===== src/rtl/scaler_pkg.sv =====
// Shared definitions for the horizontal scaler and its controller:
// FSM states, step saturation value and the default geometry widths.
package scaler_pkg;

    localparam int STEP_W = 16;
    localparam int DIM_W  = 12;

    localparam logic [STEP_W-1:0] STEP_MAX = '1;

    typedef logic [STEP_W-1:0] step_t;
    typedef logic [DIM_W-1:0]  dim_t;

    typedef enum logic [1:0] {
        IDLE = 2'd0,
        DIV  = 2'd1,
        PEND = 2'd2
    } ctrl_state_t;

endpackage


===== src/rtl/scaler_step_div.sv =====
// Iterative restoring divider producing a STEP_WIDTH quotient, one bit per clock.
// Quotients wider than STEP_WIDTH saturate to all-ones and raise sat.
import scaler_pkg::*;

module scaler_step_div #(
    parameter int STEP_WIDTH = STEP_W,
    parameter int DIM_WIDTH  = DIM_W
) (
    input  logic                            clk,
    input  logic                            rst,
    input  logic                            start,
    input  logic [STEP_WIDTH+DIM_WIDTH-1:0] num,
    input  logic [DIM_WIDTH-1:0]            den,
    output logic                            done,
    output logic [STEP_WIDTH-1:0]           quot,
    output logic                            sat
);

    localparam int NUM_W = STEP_WIDTH + DIM_WIDTH;
    localparam int CNT_W = $clog2(NUM_W + 1);

    logic                 busy;
    logic [CNT_W-1:0]     cnt;
    logic [NUM_W-1:0]     num_sh;
    logic [NUM_W-1:0]     q;
    logic [DIM_WIDTH-1:0] den_r;
    logic [DIM_WIDTH-1:0] rem;
    logic [DIM_WIDTH:0]   trial;
    logic [DIM_WIDTH-1:0] rem_next;
    logic                 qbit;

    always_comb begin
        trial    = {rem, num_sh[NUM_W-1]};
        qbit     = 1'b0;
        rem_next = trial[DIM_WIDTH-1:0];
        if (trial >= {1'b0, den_r}) begin
            qbit     = 1'b1;
            rem_next = DIM_WIDTH'(trial - {1'b0, den_r});
        end
    end

    always_ff @(posedge clk) begin
        if (rst) begin
            busy   <= 1'b0;
            done   <= 1'b0;
            cnt    <= '0;
            num_sh <= '0;
            q      <= '0;
            den_r  <= '0;
            rem    <= '0;
        end else begin
            done <= 1'b0;
            if (start) begin
                busy   <= 1'b1;
                cnt    <= CNT_W'(NUM_W);
                num_sh <= num;
                den_r  <= den;
                q      <= '0;
                rem    <= '0;
            end else if (busy) begin
                rem    <= rem_next;
                num_sh <= {num_sh[NUM_W-2:0], 1'b0};
                q      <= {q[NUM_W-2:0], qbit};
                cnt    <= cnt - 1'b1;
                if (cnt == CNT_W'(1)) begin
                    busy <= 1'b0;
                    done <= 1'b1;
                end
            end
        end
    end

    assign sat  = |q[NUM_W-1:STEP_WIDTH];
    assign quot = sat ? '1 : q[STEP_WIDTH-1:0];

endmodule


===== src/rtl/scaler_h_ctrl.sv =====
// Configuration sequencer and video front end for scaler_h: computes the scale
// step from host geometry, applies it at frame start and gates unscalable frames.
import scaler_pkg::*;

module scaler_h_ctrl #(
    parameter int PIXEL_STEP  = 128,
    parameter int PIXEL_WIDTH = 8,
    parameter int STEP_WIDTH  = STEP_W,
    parameter int DIM_WIDTH   = DIM_W
) (
    input  logic                   clk,
    input  logic                   rst,
    input  logic [DIM_WIDTH-1:0]   cfg_in_w,
    input  logic [DIM_WIDTH-1:0]   cfg_out_w,
    input  logic                   cfg_valid,
    output logic                   cfg_ready,
    output logic                   cfg_err,
    output logic                   step_valid,
    output logic [STEP_WIDTH-1:0]  scale_step,
    input  logic [PIXEL_WIDTH-1:0] di_i,
    input  logic                   de_i,
    input  logic                   hs_i,
    input  logic                   vs_i,
    output logic [PIXEL_WIDTH-1:0] do_o,
    output logic                   de_o,
    output logic                   hs_o,
    output logic                   vs_o,
    output logic [DIM_WIDTH-1:0]   line_cnt
);

    localparam int NUM_W      = STEP_WIDTH + DIM_WIDTH;
    localparam int STEP_SHIFT = $clog2(PIXEL_STEP);

    ctrl_state_t           state;
    logic [STEP_WIDTH-1:0] result;
    logic                  accept;
    logic                  div_start;
    logic                  div_done;
    logic                  div_sat;
    logic [STEP_WIDTH-1:0] div_quot;
    logic [NUM_W-1:0]      div_num;

    logic hs_prev, vs_prev, frame_en;
    logic vs_rise, hs_fall, apply, en_now;

    assign cfg_ready = (state == IDLE);
    assign accept    = cfg_valid & cfg_ready;
    assign div_start = accept & (cfg_out_w != '0);
    assign div_num   = NUM_W'(cfg_in_w) << STEP_SHIFT;

    scaler_step_div #(
        .STEP_WIDTH (STEP_WIDTH),
        .DIM_WIDTH  (DIM_WIDTH)
    ) u_div (
        .clk   (clk),
        .rst   (rst),
        .start (div_start),
        .num   (div_num),
        .den   (cfg_out_w),
        .done  (div_done),
        .quot  (div_quot),
        .sat   (div_sat)
    );

    assign vs_rise = ~vs_prev & vs_i;
    assign hs_fall = hs_prev & ~hs_i;
    assign apply   = (state == PEND) & vs_rise;
    // A step applied on this very edge already enables the frame it starts.
    assign en_now  = vs_rise ? (step_valid | apply) : frame_en;

    always_ff @(posedge clk) begin
        if (rst) begin
            state      <= IDLE;
            cfg_err    <= 1'b0;
            step_valid <= 1'b0;
            scale_step <= '0;
            result     <= '0;
        end else begin
            case (state)
                IDLE: begin
                    if (accept) begin
                        if (cfg_out_w == '0) cfg_err <= 1'b1;
                        else                 state   <= DIV;
                    end
                end
                DIV: begin
                    if (div_done) begin
                        result  <= div_quot;
                        cfg_err <= div_sat;
                        state   <= PEND;
                    end
                end
                PEND: begin
                    if (vs_rise) begin
                        scale_step <= result;
                        step_valid <= 1'b1;
                        state      <= IDLE;
                    end
                end
                default: state <= IDLE;
            endcase
        end
    end

    always_ff @(posedge clk) begin
        if (rst) begin
            do_o     <= '0;
            de_o     <= 1'b0;
            hs_o     <= 1'b0;
            vs_o     <= 1'b0;
            line_cnt <= '0;
            hs_prev  <= 1'b1;
            vs_prev  <= 1'b0;
            frame_en <= 1'b0;
        end else begin
            do_o    <= di_i;
            de_o    <= de_i & en_now;
            hs_o    <= hs_fall & en_now;
            vs_o    <= vs_rise & en_now;
            hs_prev <= hs_i;
            vs_prev <= vs_i;
            if (vs_rise) frame_en <= step_valid | apply;
            if (vs_rise & en_now) begin
                line_cnt <= (hs_fall) ? DIM_WIDTH'(1) : '0;
            end else if (hs_fall & en_now & (line_cnt != '1)) begin
                line_cnt <= line_cnt + 1'b1;
            end
        end
    end

endmodule


===== config.mk =====
export PLATFORM = ihp-sg13g2
export DESIGN_NAME = scaler_h_ctrl
export DESIGN_NICKNAME = d
export VERILOG_FILES = /design/src/rtl/scaler_pkg.sv /design/src/rtl/scaler_step_div.sv /design/src/rtl/scaler_h_ctrl.sv
export SDC_FILE = /design/constraint.sdc
export NUM_CORES = 1
export LEC_CHECK = 0
export ABC_CLOCK_PERIOD_IN_PS = 2300
export BUFFER_PORTS_ARGS = -buffer_cell sg13g2_buf_2
export CORE_UTILIZATION = 55
export DETAILED_ROUTE_END_ITERATION = 10
export PLACE_DENSITY = 0.78
export SYNTH_ARGS = -nofsm -noshare
export SYNTH_HDL_FRONTEND = slang
export SYNTH_SLANG_ARGS = --single-unit

===== constraint.sdc =====
create_clock -name clk -period 2.3 [get_ports clk]
set_input_delay 0.115 -clock clk [delete_from_list [all_inputs] [get_ports clk]]
set_output_delay 0.115 -clock clk [all_outputs]
set_load 0.01 [all_outputs]

# Word-level counts from Yosys, hierarchy flattened
# Index checks and enable logic that the tools add are counted.
[op_classes] eq_ne=9 n_mux=24 n_bitwise=13 addsub=3 n_reduce_logical=13 n_lt_le_gt_ge=1
[ops] cell="19-bit two-way mux" n=2
[ops] cell="12-bit two-way mux" n=3
[ops] cell="16-bit two-way mux" n=1
[ops] cell="13-bit by 12-bit greater-or-equal comparator with 1-bit output" n=1
[ops] cell="12-bit by 1-bit adder with 12-bit output, second input constant" n=1
[ops] cell="12-bit logical NOT" n=1
[ops] cell="12-bit != test, second input constant" n=1
[ops] cell="12-bit nonzero test" n=1
[ops] cell="12-bit OR reduction" n=1
[ops] cell="12-bit subtractor" n=1
[ops] cell="1-bit two-way mux" n=10
[ops] cell="5-bit two-way mux" n=2
[ops] cell="1-bit AND" n=9
[ops] cell="2-bit two-way mux" n=4
[ops] cell="4-bit AND reduction" n=2
[ops] cell="2-bit by 1-bit != test with 1-bit output, second input constant" n=3
[ops] cell="2-bit one-hot mux with 3 select lines" n=1
[ops] cell="2-bit nonzero test" n=3
[ops] cell="5-bit by 1-bit equality test with 1-bit output, second input constant" n=1
[ops] cell="5-bit by 1-bit subtractor with 5-bit output, second input constant" n=1
[ops] cell="2-bit != test, second input constant" n=2
[ops] cell="2-bit AND reduction" n=2
[ops] cell="1-bit inverter" n=3
[ops] cell="3-bit OR reduction" n=1
[ops] cell="6 further kinds" n=6
[totals] input_bits=38 elab_cells=85 out_inout_bits=42 regBits=142

# Longest topological paths before layout
# Gate-level depths: netlist of the first run.
[depth] word_depth=9 mapped_depth=12 depth_no_buf=8

# Hierarchy
# Synthesis of the first run repeated with hierarchy kept, for this count alone.
[hier_totals] cells_unflattened=814 hier_area_um2=13442.9
[by_module_without_submodules] mod="scaler_step_div" seq_area_each_um2=4262.0 cells_per_inst=534 instances=1 area_each_um2=8447.8
[by_module_without_submodules] mod="scaler_h_ctrl" seq_area_each_um2=3037.3 cells_per_inst=280 instances=1 area_each_um2=4995.0

# Least setup slack after synthesis of the first run
# No wires, ideal clock.
[synth_path] kind="reg2reg" startpoint="reg state[1]" endpoint="reg line_cnt[9]" path_slack_ns=0.846 n_path_buf=4 required_time_ns=2.180 arrival_ns=1.334 setup_time_ns=0.120 path_stages_with_launch=13 synth_period_minus_slack_ns=1.454 path_cell_list="dfrbpq_1 nor2b_1 nand2b_2 buf_4 a21o_1 buf_4 a221oi_1 buf_2 and2_1 buf_2 nand3_1 xor2_1 nor2_2"
[synth_between] elab_chain_cells=7 word_cells_on_any_way=9 cone_classes="1 x eq/ne; 2 x mux; 5 x bitwise; 1 x reduce/logical"
[synth_lines] item="start, declared" line="scaler_h_ctrl.sv:34" source="ctrl_state_t state;"
[synth_lines] item="start signal, assigned" line="scaler_h_ctrl.sv:73" source="state <= IDLE;"
[synth_lines] item="start signal, assigned" line="scaler_h_ctrl.sv:83" source="else state <= DIV;"
[synth_lines] item="start signal, assigned" line="scaler_h_ctrl.sv:90" source="state <= PEND;"
[synth_lines] item="2-bit equality test *" line="scaler_h_ctrl.sv:67" source="assign apply = (state == PEND) & vs_rise;"
[synth_lines] item="1-bit AND *" line="scaler_h_ctrl.sv:67"
[synth_lines] item="1-bit OR *" line="scaler_h_ctrl.sv:69" source="assign en_now = vs_rise ? (step_valid | apply) : frame_en;"
[synth_lines] item="1-bit two-way mux *"
[synth_lines] item="1-bit AND (2 in series)" line="scaler_h_ctrl.sv:125" source="end else if (hs_fall & en_now & (line_cnt != '1)) begin"
[synth_lines] item="2-bit nonzero test (no line)"
[synth_lines] item="end signal, assigned" line="scaler_h_ctrl.sv:124" source="line_cnt <= (hs_fall) ? DIM_WIDTH'(1) : '0;"
[synth_lines] item="end signal, assigned" line="scaler_h_ctrl.sv:126" source="line_cnt <= line_cnt + 1'b1;"
[synth_lines] item="end, declared" line="scaler_h_ctrl.sv:28" source="output logic [DIM_WIDTH-1:0] line_cnt"
# Mark *: on every way between the ends. The rest lies on a longest branch, timed or not.
# A chain may end at the register's enable or synchronous reset.

# Final worst setup path of the first run
[layout_path] startpoint="reg u_div.den_r[3]" endpoint="reg u_div.rem[4]"
[layout_between] elab_chain_cells=2 word_cells_on_any_way=3 cone_classes="1 x add/sub; 1 x order compare; 1 x mux"
[layout_lines] item="start, declared" line="scaler_step_div.sv:26" source="logic [DIM_WIDTH-1:0] den_r;"
[layout_lines] item="start signal, assigned" line="scaler_step_div.sv:57" source="den_r <= den;"
[layout_lines] item="12-bit subtractor or 13-bit by 12-bit greater-or-equal comparator with 1-bit output (tied branches)" line="scaler_step_div.sv:38, scaler_step_div.sv:36"
[layout_lines] item="12-bit two-way mux *" line="scaler_step_div.sv:36" source="if (trial >= {1'b0, den_r}) begin"
[layout_lines] item="end signal, assigned" line="scaler_step_div.sv:61" source="rem <= rem_next;"
[layout_lines] item="end, declared" line="scaler_step_div.sv:27" source="logic [DIM_WIDTH-1:0] rem;"
# Marks and branches as above.

==> impl_metrics.json, run 1 <==
{
  "run_status": "complete, but fails checks",
  "failing_checks": "fanout limit",
  "floorplan_die_area_mm2": 0.03456,
  "ctsRootBufferMaster": "sg13g2_buf_8",
  "largest_net_degree_at_the_start_of_global_routing": 17,
  "hold-worst-slack_ps": 135.6,
  "total_leakage_power_uw": 0.4764,
  "totalNegativeSetupSlack_ps": 0,
  "path_cells": "nor2b_1 > a21oi_1 > a221oi_1 > a21oi_1 > o21ai_1 > buf_1 > a22oi_1 > xnor2_1 > a21oi_1",
  "syn2layout_area_growth_pct": 31.36,
  "power_uw": 6880,
  "power_switching_uw": 1180,
  "die-width_um": 185.9,
  "cellPowerDensity_mw_per_mm2": 418.1,
  "initial_utilization": 0.5656,
  "layout.nets": 1112,
  "timing.rr.start": "u_div.den_r[3]$_SDFFE_PP0P_",
  "final_hold_viol_count": 0,
  "synth_sequential_area_ratio": 0.5553,
  "min-delay-path-class": "in2reg",
  "post_synth_instance_area_mm2": 0.01253,
  "floorplan.core_area_mm2": 0.02215,
  "overflow": 0,
  "wl_per_cell_um": 21.14,
  "crit_top_cell": "sg13g2_a21oi_1",
  "fin_crit_sh": 0.8377,
  "clockBufferDepth": 3,
  "wl_mm": 22.96,
  "dieHeight_um": 185.9,
  "timing.max_slew.rel_slack": 0.8522,
  "timing.reg2reg.worst_path_depth": 9,
  "ios": 80,
  "cts_tree": "built",
  "buffer_ports.inserted": 79,
  "drcViolationCount": 0,
  "whs_path_depth": 4,
  "drive_gt1_frac": 0.1262,
  "critPathMaxFanout": 7,
  "internal-power_uw": 5700,
  "share_seq_of_total_power": 0.503,
  "timing_worst_setup_path_type": "reg2reg",
  "r2r_setup_slack_ps": 370,
  "holdCritStartpoint": "cfg_valid",
  "ir_drop_mv": 10.47,
  "initial_drt_markers": 430,
  "total_number_of_placement_rows": 39,
  "switching_portion_of_total_power": 0.1715,
  "cp.depth": 9,
  "cts_sinks": 142,
  "worstPathArrival_ps": 2170,
  "grt_pass1_wl_mm": 36.80,
  "p_comb_frac": 0.067,
  "grt_setup_unrepaired": "no",
  "synthesis.yosys.warnings": 1,
  "dp.final_hpwl_mm": 15.34,
  "endpoint_kind": "flip-flop",
  "setup-violations-final": 0,
  "cts_resized": 0,
  "drtPass1Iterations": 5,
  "worst_case_hold_path_end_point": "u_div.den_r[5]$_SDFFE_PP0P_",
  "finClkSkew_ps": 4.860,
  "synthFlopType": "sg13g2_dfrbpq_1",
  "postRouteAntennaNets": 0,
  "slowest_stage": "sg13g2_o21ai_1",
  "cpLargestDelayFamily": "compound AO/OA/AOI/OAI gates",
  "via_density_per_instance": 5.546,
  "antenna_found_initial": 0,
  "clock_pin_slew_worst_setup_and_hold_paths_ps": 30,
  "ys_seq_elements": 142,
  "gpl.final_weighted_congestion": 0.4448,
  "numCtsBuffers": 49,
  "maxClockFrequency_mhz": 519.0,
  "pwr-share-clk": 0.430,
  "synthDistinctLibCells": 33,
  "syn_inst": 762,
  "final_util": 0.7429,
  "tap-cell-count": 0,
  "maxCapViolations": 0,
  "tightestPinTransition_ps": 370.7,
  "grt.total_usage": 0.09144,
  "h-tree-depth": 5,
  "finalWorstPathRequiredPeriod_ps": 1927,
  "bufs_and_invs_on_worst_path": 1,
  "avgSynthCellArea_um2": 16.44,
  "critical_path_required_ps": 2540,
  "layout.cells.most_common_list": "142 x sg13g2_dfrbpq_1, 142 x sg13g2_tiehi, 106 x sg13g2_a21oi_1, 103 x sg13g2_nor2_1, 80 x sg13g2_nand2_1",
  "timing.final.max_slew_violations": 0,
  "pre_cts_slack_ps": 552.4,
  "fanout_violations": 1,
  "clock_latency_ps": 370,
  "setup_slack_ps": 373.3,
  "reg2reg_to": "u_div.rem[4]$_SDFFE_PP0P_",
  "critPathLaunchType": "flip-flop",
  "cpPeakStageDelay_ps": 340,
  "detailroute.via_count": 6023,
  "count_of_inserted_antenna_diode_cells": 0,
  "grt_pass1_vias": 5980,
  "post_cts.repair.setup_buffers": 0
}
==> registers in the layout (all words and copies together), names as in the netlist <==
| name | flops |
|---|---|
| u_div.den_r | 12 |
| hs_prev | 1 |
| result | 16 |
| step_valid | 1 |
| u_div.done | 1 |
| do_o | 8 |
| u_div.num_sh | 21 |
| u_div.rem | 12 |
| vs_o | 1 |
| hs_o | 1 |
| frame_en | 1 |
| scale_step | 16 |
| state | 2 |
| de_o | 1 |
| u_div.cnt | 5 |
| cfg_err | 1 |
| line_cnt | 12 |
| u_div.q | 28 |
| vs_prev | 1 |
| u_div.busy | 1 |
==> how the worst max path moves through the flow <==
stage / from / end / slack [ps]
floorplan: state[1]$_SDFFE_PP0P_ / line_cnt[9]$_SDFFE_PP0P_ / 850
detailed placement: u_div.den_r[0]$_SDFFE_PP0P_ / u_div.rem[8]$_SDFFE_PP0P_ / 550
CTS: u_div.den_r[3]$_SDFFE_PP0P_ / u_div.rem[4]$_SDFFE_PP0P_ / 430
global placement: u_div.den_r[0]$_SDFFE_PP0P_ / u_div.rem[10]$_SDFFE_PP0P_ / 650
global route: u_div.den_r[7]$_SDFFE_PP0P_ / u_div.rem[4]$_SDFFE_PP0P_ / 240
finish: u_div.den_r[3]$_SDFFE_PP0P_ / u_div.rem[4]$_SDFFE_PP0P_ / 370
==> logic make-up after synthesis <==
kind of cell	after synthesis	share of synthesized area
buf+inv	72	0.04128
flops	142	0.5553
compound gates	146	0.1108
other cells	1	0.0005794
xor+xnor	26	0.03013
mux	13	0.01883
simple gates	362	0.2431
==> repair_timing <==
action | in CTS | in global routing
hold endpoints to repair | 37 | 0
hold buffers | 37 | 0
endpoints found under the setup margin | 0 | 0
==> layer usage <==
layer	wire [um]	track usage
Metal2	12840	0.2494
Metal3	8807	0.1258
Metal4	1257	0.004283
Metal5	53	0
==> through the flow <==
stage	cells	area [um2]
6_report	1086	16450
5_1_grt	1086	16450
4_1_cts	1086	16450
3_5_place_dp	986	14270
3_3_place_gp	986	14270
2_1_floorplan	903	13550
==> synth_stat cells, types with 3 or more instances <==
master	number	share of area
sg13g2_a21o_1	3	0.0030
sg13g2_nand2b_1	18	0.013
sg13g2_nand2_1	80	0.046
sg13g2_and4_1	3	0.0035
sg13g2_a21oi_1	106	0.077
sg13g2_nand4_1	4	0.0035
sg13g2_dfrbpq_1	142	0.56
sg13g2_buf_2	6	0.0043
sg13g2_nor2_1	103	0.060
sg13g2_a21oi_2	3	0.0035
sg13g2_a22oi_1	5	0.0043
sg13g2_xor2_1	9	0.010
sg13g2_nor2b_1	21	0.015
sg13g2_inv_1	17	0.0074
sg13g2_nor4_1	7	0.0061
sg13g2_nor3_1	51	0.037
sg13g2_o21ai_1	24	0.017
sg13g2_buf_1	47	0.027
sg13g2_a221oi_1	5	0.0058
sg13g2_xnor2_1	17	0.020
sg13g2_nand3_1	14	0.010
sg13g2_and2_1	47	0.034
sg13g2_and3_1	3	0.0030
sg13g2_mux2_1	13	0.019
==> worst register-to-register path, stage by stage, from the launching register on <==
cell             delay (ps)
sg13g2_dfrbpq_1         220
sg13g2_nor2b_1          160
sg13g2_a21oi_1           60
sg13g2_a221oi_1         290
sg13g2_a21oi_1          160
sg13g2_o21ai_1          340
sg13g2_buf_1            230
sg13g2_a22oi_1          130
sg13g2_xnor2_1          120
sg13g2_a21oi_1           80
==> final cells by class <==
cell class	count	area [um2]
sequential	142	6956
fill	935	5694
multi-input combinational	547	5046
timing repair buffer	175	1749
clock buffer	49	1504
tie	142	1031
inverter	17	92.53
clock inverter	14	76.20
==> power by group through the flow <==
stage          sequential (uW)  clock [uW]  combinational [uW]
2_1_floorplan             3470           0                 309
6_report                  3460        2960                 460
4_1_cts                   3460        2990                 445
5_1_grt                   3470        3110                 509
3_5_place_dp              3490           0                 401
3_3_place_gp              3490           0                 394
(Power assumes the default switching activity.)
==> run 2, diff against run 1 <==
--- a/config.mk
+++ b/config.mk
@@ -5,7 +5,7 @@
 export SDC_FILE = /design/constraint.sdc
 export NUM_CORES = 1
 export LEC_CHECK = 0
-export ABC_CLOCK_PERIOD_IN_PS = 2300
+export ABC_CLOCK_PERIOD_IN_PS = 2000
 export BUFFER_PORTS_ARGS = -buffer_cell sg13g2_buf_2
 export CORE_UTILIZATION = 55
 export DETAILED_ROUTE_END_ITERATION = 10
==> constraint.sdc (replaced) <==
create_clock -name clk -period 2 [get_ports clk]
set_input_delay 0.1 -clock clk [delete_from_list [all_inputs] [get_ports clk]]
set_output_delay 0.1 -clock clk [all_outputs]
set_load 0.01 [all_outputs]
==> run 2 against run 1 <==
Largest cell class unchanged. Routed wire length increased by 0.23%. Register-to-register slack got worse by 150 ps. Clock skew increased by 0.57 ps. Final cell count about the same. The run still ends with fanout limit unresolved. Worst hold slack got worse by 93 ps. Final area decreased by 0.14%. Sequential share of layout area increased by 0.061 points. Maximum frequency increased by 8.3%. Combinational power increased by 14%. Global-route usage increased by 0.097 points. Critical endpoint is now u_div.rem[6]$_SDFFE_PP0P_. Clock power increased by 15%. Sequential power increased by 15%. Largest power group unchanged.
==> impl_metrics.json, run 2 (synthesized netlist as in run 1, its figures left out) <==
{
  "whs_path_depth": 3,
  "tap-cell-count": 0,
  "initial_utilization": 0.5656,
  "cts_resized": 0,
  "drtPass1Iterations": 4,
  "drcViolationCount": 0,
  "layout.nets": 1111,
  "overflow": 0,
  "cts_tree": "built",
  "grt_pass1_wl_mm": 37.37,
  "cellPowerDensity_mw_per_mm2": 481.2,
  "wl_per_cell_um": 21.21,
  "critical_path_required_ps": 2230,
  "clock_latency_ps": 370,
  "critPathLaunchType": "flip-flop",
  "max_flop_register": "u_div.q",
  "postRouteAntennaNets": 0,
  "timing.max_slew.rel_slack": 0.8394,
  "total_number_of_placement_rows": 39,
  "dieHeight_um": 185.9,
  "via_density_per_instance": 5.419,
  "finalWorstPathRequiredPeriod_ps": 1780,
  "grt_pass1_vias": 6009,
  "tightestPinTransition_ps": 402.8,
  "timing.final.max_slew_violations": 0,
  "endpoint_kind": "flip-flop",
  "largest_net_degree_at_the_start_of_global_routing": 17,
  "fanout_violations": 1,
  "count_of_inserted_antenna_diode_cells": 0,
  "clockBufferDepth": 3,
  "maxCapViolations": 0,
  "dp.final_hpwl_mm": 15.75,
  "final_util": 0.7419,
  "grt_setup_unrepaired": "no",
  "initial_drt_markers": 319,
  "ir_drop_mv": 10.15,
  "final_hold_viol_count": 0,
  "fin_crit_sh": 0.8898,
  "hold-worst-slack_ps": 42.58,
  "worstPathArrival_ps": 2010,
  "finClkSkew_ps": 5.428,
  "antenna_found_initial": 0,
  "largest_reg_flops": 28,
  "cts_sinks": 142,
  "ctsRootBufferMaster": "sg13g2_buf_8",
  "maxClockFrequency_mhz": 561.9,
  "setup-violations-final": 0,
  "numCtsBuffers": 49,
  "failing_checks": "fanout limit",
  "detailroute.via_count": 5880,
  "syn2layout_area_growth_pct": 31.17,
  "layout.cells.most_common_list": "142 x sg13g2_dfrbpq_1, 142 x sg13g2_tiehi, 106 x sg13g2_a21oi_1, 103 x sg13g2_nor2_1",
  "wl_mm": 23.02,
  "buffer_ports.inserted": 79,
  "die-width_um": 185.9,
  "totalNegativeSetupSlack_ps": 0,
  "timing.reg2reg.worst_path_depth": 9,
  "ios": 80,
  "clock_pin_slew_worst_setup_and_hold_paths_ps": 30,
  "biggestRegsByFlops": "u_div.q x28, u_div.num_sh x21",
  "floorplan.core_area_mm2": 0.02215,
  "critPathMaxFanout": 8,
  "gpl.final_weighted_congestion": 0.4368,
  "drive_gt1_frac": 0.1272,
  "total_leakage_power_uw": 0.4675,
  "timing_worst_setup_path_type": "reg2reg",
  "min-delay-path-class": "in2reg",
  "h-tree-depth": 5,
  "grt.total_usage": 0.09241,
  "floorplan_die_area_mm2": 0.03456,
  "run_status": "complete, but fails checks"
}
## run 2: cell types whose count changed in the layout (fill, tap and decap cells not counted)
| cell | before | now |
|---|---|---|
| sg13g2_buf_2 | 79 | 80 |
| sg13g2_dlygate4sd3_1 | 37 | 35 |
## run 2: final timing paths
kind,from,to,slack (ps)
worst min-delay path,cfg_valid,state[0]$_SDFFE_PP0P_,40
worst max register to register,u_div.den_r[3]$_SDFFE_PP0P_,u_div.rem[6]$_SDFFE_PP0P_,220
worst max-delay path,u_div.den_r[3]$_SDFFE_PP0P_,u_div.rem[6]$_SDFFE_PP0P_,220
worst min register to register,result[11]$_SDFFE_PP0P_,scale_step[11]$_SDFFE_PP0P_,290
## run 2: critical path: stages, from the launching register on
cell	delay, ps
sg13g2_dfrbpq_1	210
sg13g2_nor2b_1	170
sg13g2_a21oi_1	60
sg13g2_a221oi_1	310
sg13g2_a21oi_1	130
sg13g2_o21ai_1	180
sg13g2_buf_1	230
sg13g2_a22oi_1	140
sg13g2_xnor2_1	130
sg13g2_a21oi_1	100
## run 2: per-layer routing
| layer | part of all wire | GRT usage | wire length (um) | up-vias |
|---|---|---|---|---|
| Metal3 | 0.38 | 0.1283 | 8708 | 101 |
| Metal5 | 0 | 0 | 0 | - |
| Metal2 | 0.58 | 0.2490 | 13420 | 2623 |
| Metal1 | - | - | - | 3156 |
| Metal4 | 0.038 | 0.005841 | 885 | 0 |
## run 2: final cells by class
class	count	area (um2)
tie	142	1031
inverter	17	92.53
clock inverter	14	76.20
clock buffer	49	1504
fill	968	5717
timing repair buffer	174	1725
multi-input combinational	547	5046
sequential	142	6956
## run 2: where the power goes
group / switching (uW) / internal, uW
combinational: 297 / 226
sequential: 42.9 / 3940
clock: 1010 / 2390
total: 1350 / 6550
## run 2: what timing repair did
action / CTS / global route
endpoints found under the hold margin: 37 / 0
setup buffers: 0 / 0
hold buffers: 35 / 0
## run 2: through the flow
stage          instances  area [um2]  setup WS (ps)  power [uW]
4_1_cts             1085       16430          248.5        7919
5_1_grt             1085       16430          108.2        8144
6_report            1085       16430          220.4        7907
3_3_place_gp         987       14280          367.0        4462
3_5_place_dp         987       14280          288.8        4472
2_1_floorplan        903       13550          545.9        4349
==> run 3, diff against run 2 <==
--- a/config.mk
+++ b/config.mk
@@ -7,9 +7,11 @@
 export LEC_CHECK = 0
 export ABC_CLOCK_PERIOD_IN_PS = 2000
 export BUFFER_PORTS_ARGS = -buffer_cell sg13g2_buf_2
-export CORE_UTILIZATION = 55
+export CELL_PAD_IN_SITES_DETAIL_PLACEMENT = 2
+export CELL_PAD_IN_SITES_GLOBAL_PLACEMENT = 2
+export CORE_UTILIZATION = 39
 export DETAILED_ROUTE_END_ITERATION = 10
-export PLACE_DENSITY = 0.78
+export PLACE_DENSITY_LB_ADDON = 0.1
 export SYNTH_ARGS = -nofsm -noshare
 export SYNTH_HDL_FRONTEND = slang
 export SYNTH_SLANG_ARGS = --single-unit
==> run 3 against run 2 <==
The flow still finishes with violations (fanout limit). Clock power increased by 1%. Register-to-register slack improved by 60 ps. Via count increased by 0.73%. Critical path type is now in2reg. Critical endpoint is now u_div.rem[1]$_SDFFE_PP0P_.
==> impl_metrics.json, run 3 (synthesized netlist as in run 1, its figures left out) <==
{
  "filler_cell_count": 2002,
  "grt_pass1_wl_mm": 46.04,
  "fin_crit_sh": 0.8607,
  "layout.cells.most_common_list": "142 x sg13g2_dfrbpq_1, 142 x sg13g2_tiehi, 106 x sg13g2_a21oi_1, 103 x sg13g2_nor2_1",
  "hold-worst-slack_ps": 23.12,
  "finClkSkew_ps": 8.546,
  "maxCapViolations": 0,
  "cts_sinks": 142,
  "initial_drt_markers": 267,
  "detailroute.via_count": 5923,
  "final_hold_viol_count": 0,
  "min-delay-path-class": "in2reg",
  "via_density_per_instance": 5.444,
  "maxClockFrequency_mhz": 580.9,
  "drtPass1Iterations": 4,
  "failing_checks": "fanout limit",
  "gpl.final_weighted_congestion": 0.4355,
  "pre_cts_slack_ps": 203.4,
  "wl_mm": 28.48,
  "slowest_stage": "sg13g2_dlygate4sd3_1",
  "holdCritStartpoint": "rst",
  "seqCellArea_mm2": 0.006956,
  "clock_latency_ps": 370,
  "drcViolationCount": 0,
  "grt_pass1_vias": 6602,
  "worst_case_hold_path_end_point": "line_cnt[1]$_SDFFE_PP0P_",
  "dieHeight_um": 214.2,
  "total_number_of_placement_rows": 47,
  "timing.max_slew.rel_slack": 0.8551,
  "cellPowerDensity_mw_per_mm2": 485.8,
  "dp.final_hpwl_mm": 20.26,
  "worstPathArrival_ps": 1950,
  "cts_tree": "built",
  "timing.reg2reg.worst_path_depth": 10,
  "overflow": 0,
  "ios": 80,
  "drive_gt1_frac": 0.1278,
  "cpPeakStageDelay_ps": 360,
  "largest_net_degree_at_the_start_of_global_routing": 17,
  "layout.nets": 1114,
  "ir_drop_mv": 12.53,
  "setup-violations-final": 0,
  "r2r_setup_slack_ps": 280,
  "ctsRootBufferMaster": "sg13g2_buf_8",
  "buffer_ports.inserted": 79,
  "wl_per_cell_um": 26.17,
  "biggestRegsByFlops": "u_div.q x28, u_div.num_sh x21",
  "floorplan_die_area_mm2": 0.04589,
  "run_status": "complete, but fails checks",
  "reg2reg_to": "u_div.rem[6]$_SDFFE_PP0P_",
  "tightestPinTransition_ps": 363.4,
  "total_leakage_power_uw": 1.024,
  "critical_path_required_ps": 2230,
  "finalWorstPathRequiredPeriod_ps": 1721,
  "grt_setup_unrepaired": "no",
  "placed_cells_incl_taps": 988,
  "endpoint_kind": "flip-flop",
  "timing_worst_setup_path_type": "in2reg",
  "timing.rr.start": "u_div.den_r[3]$_SDFFE_PP0P_",
  "clockBufferDepth": 3,
  "max_flop_register": "u_div.q",
  "whs_path_depth": 3,
  "numCtsBuffers": 49,
  "setup_slack_ps": 278.6,
  "antenna_found_initial": 0,
  "floorplan.core_area_mm2": 0.03172,
  "critPathMaxFanout": 8,
  "totalNegativeSetupSlack_ps": 0,
  "postRouteAntennaNets": 0,
  "initial_utilization": 0.3949,
  "syn2layout_area_growth_pct": 31.37,
  "tap-cell-count": 0,
  "multiInputGateArea_mm2": 0.005049,
  "clock_pin_slew_worst_setup_and_hold_paths_ps": 20,
  "path_cells": "dlygate4sd3_1 > buf_2 > nor4_1 > nand3_1 > and3_1 > nor2_1 > buf_1 > o21ai_1 > a21oi_1",
  "grt.total_usage": 0.08585,
  "critPathLaunchType": "primary input",
  "count_of_inserted_antenna_diode_cells": 0,
  "fanout_violations": 1,
  "die-width_um": 214.2,
  "timing.final.max_slew_violations": 0,
  "h-tree-depth": 5,
  "largest_reg_flops": 28,
  "finish.cell_count_without_fillers": 1088
}
run 3: through the flow:
step	utilization	power, uW	instance area (um2)
floorplan	-	4349	13550
global placement	0.4503	4481	14280
detailed placement	0.4503	4513	14280
CTS	0.5181	8020	16440
global route	0.5188	8268	16460
finish	0.5188	7994	16460
run 3: what timing repair did:
| item | CTS | global route |
|---|---|---|
| setup buffers | 0 | 2 |
| hold buffers | 35 | 0 |
| endpoints found under the setup margin | 0 | 1 |
| gates resized for setup | 0 | 2 |
| hold endpoints to repair | 36 | 0 |
run 3: area by class of cell:
class,count,area share
clock inverters,14,0.004631
tie cells,142,0.06262
flip-flops and latches,142,0.4227
inverters,17,0.005623
clock buffers,49,0.09140
multi-input cells,547,0.3068
repair buffers,177,0.1062
run 3: how the worst max path moves through the flow:
stage / startpoint / to / slack, ps / cells past startpoint
floorplan: state[1]$_SDFFE_PP0P_ / line_cnt[9]$_SDFFE_PP0P_ / 550 / 12
global placement: u_div.den_r[0]$_SDFFE_PP0P_ / u_div.rem[6]$_SDFFE_PP0P_ / 320 / 10
detailed placement: u_div.den_r[3]$_SDFFE_PP0P_ / u_div.rem[6]$_SDFFE_PP0P_ / 200 / 10
CTS: u_div.den_r[3]$_SDFFE_PP0P_ / u_div.rem[6]$_SDFFE_PP0P_ / 190 / 10
global route: u_div.den_r[3]$_SDFFE_PP0P_ / u_div.rem[6]$_SDFFE_PP0P_ / 40 / 10
finish: cfg_out_w[7] / u_div.rem[1]$_SDFFE_PP0P_ / 280 / 9
run 3: routing by layer:
layer	global-route usage	wire length (um)
Metal4	0	260
Metal5	0	0
Metal3	0.1129	10310
Metal2	0.2446	17910
run 3: critical path: cells and delay by family:
kind                   cells  cell delay (ps)
buffers and inverters      3              680
AOI/OAI and AO/OA          2              180
and+or+nand+nor            4              980
run 3: where the power goes:
part | total, uW | internal (uW) | switching, uW
Sequential | 3980 | 3940 | 46.6
Combinational | 561 | 234 | 327
Clock | 3450 | 2390 | 1060
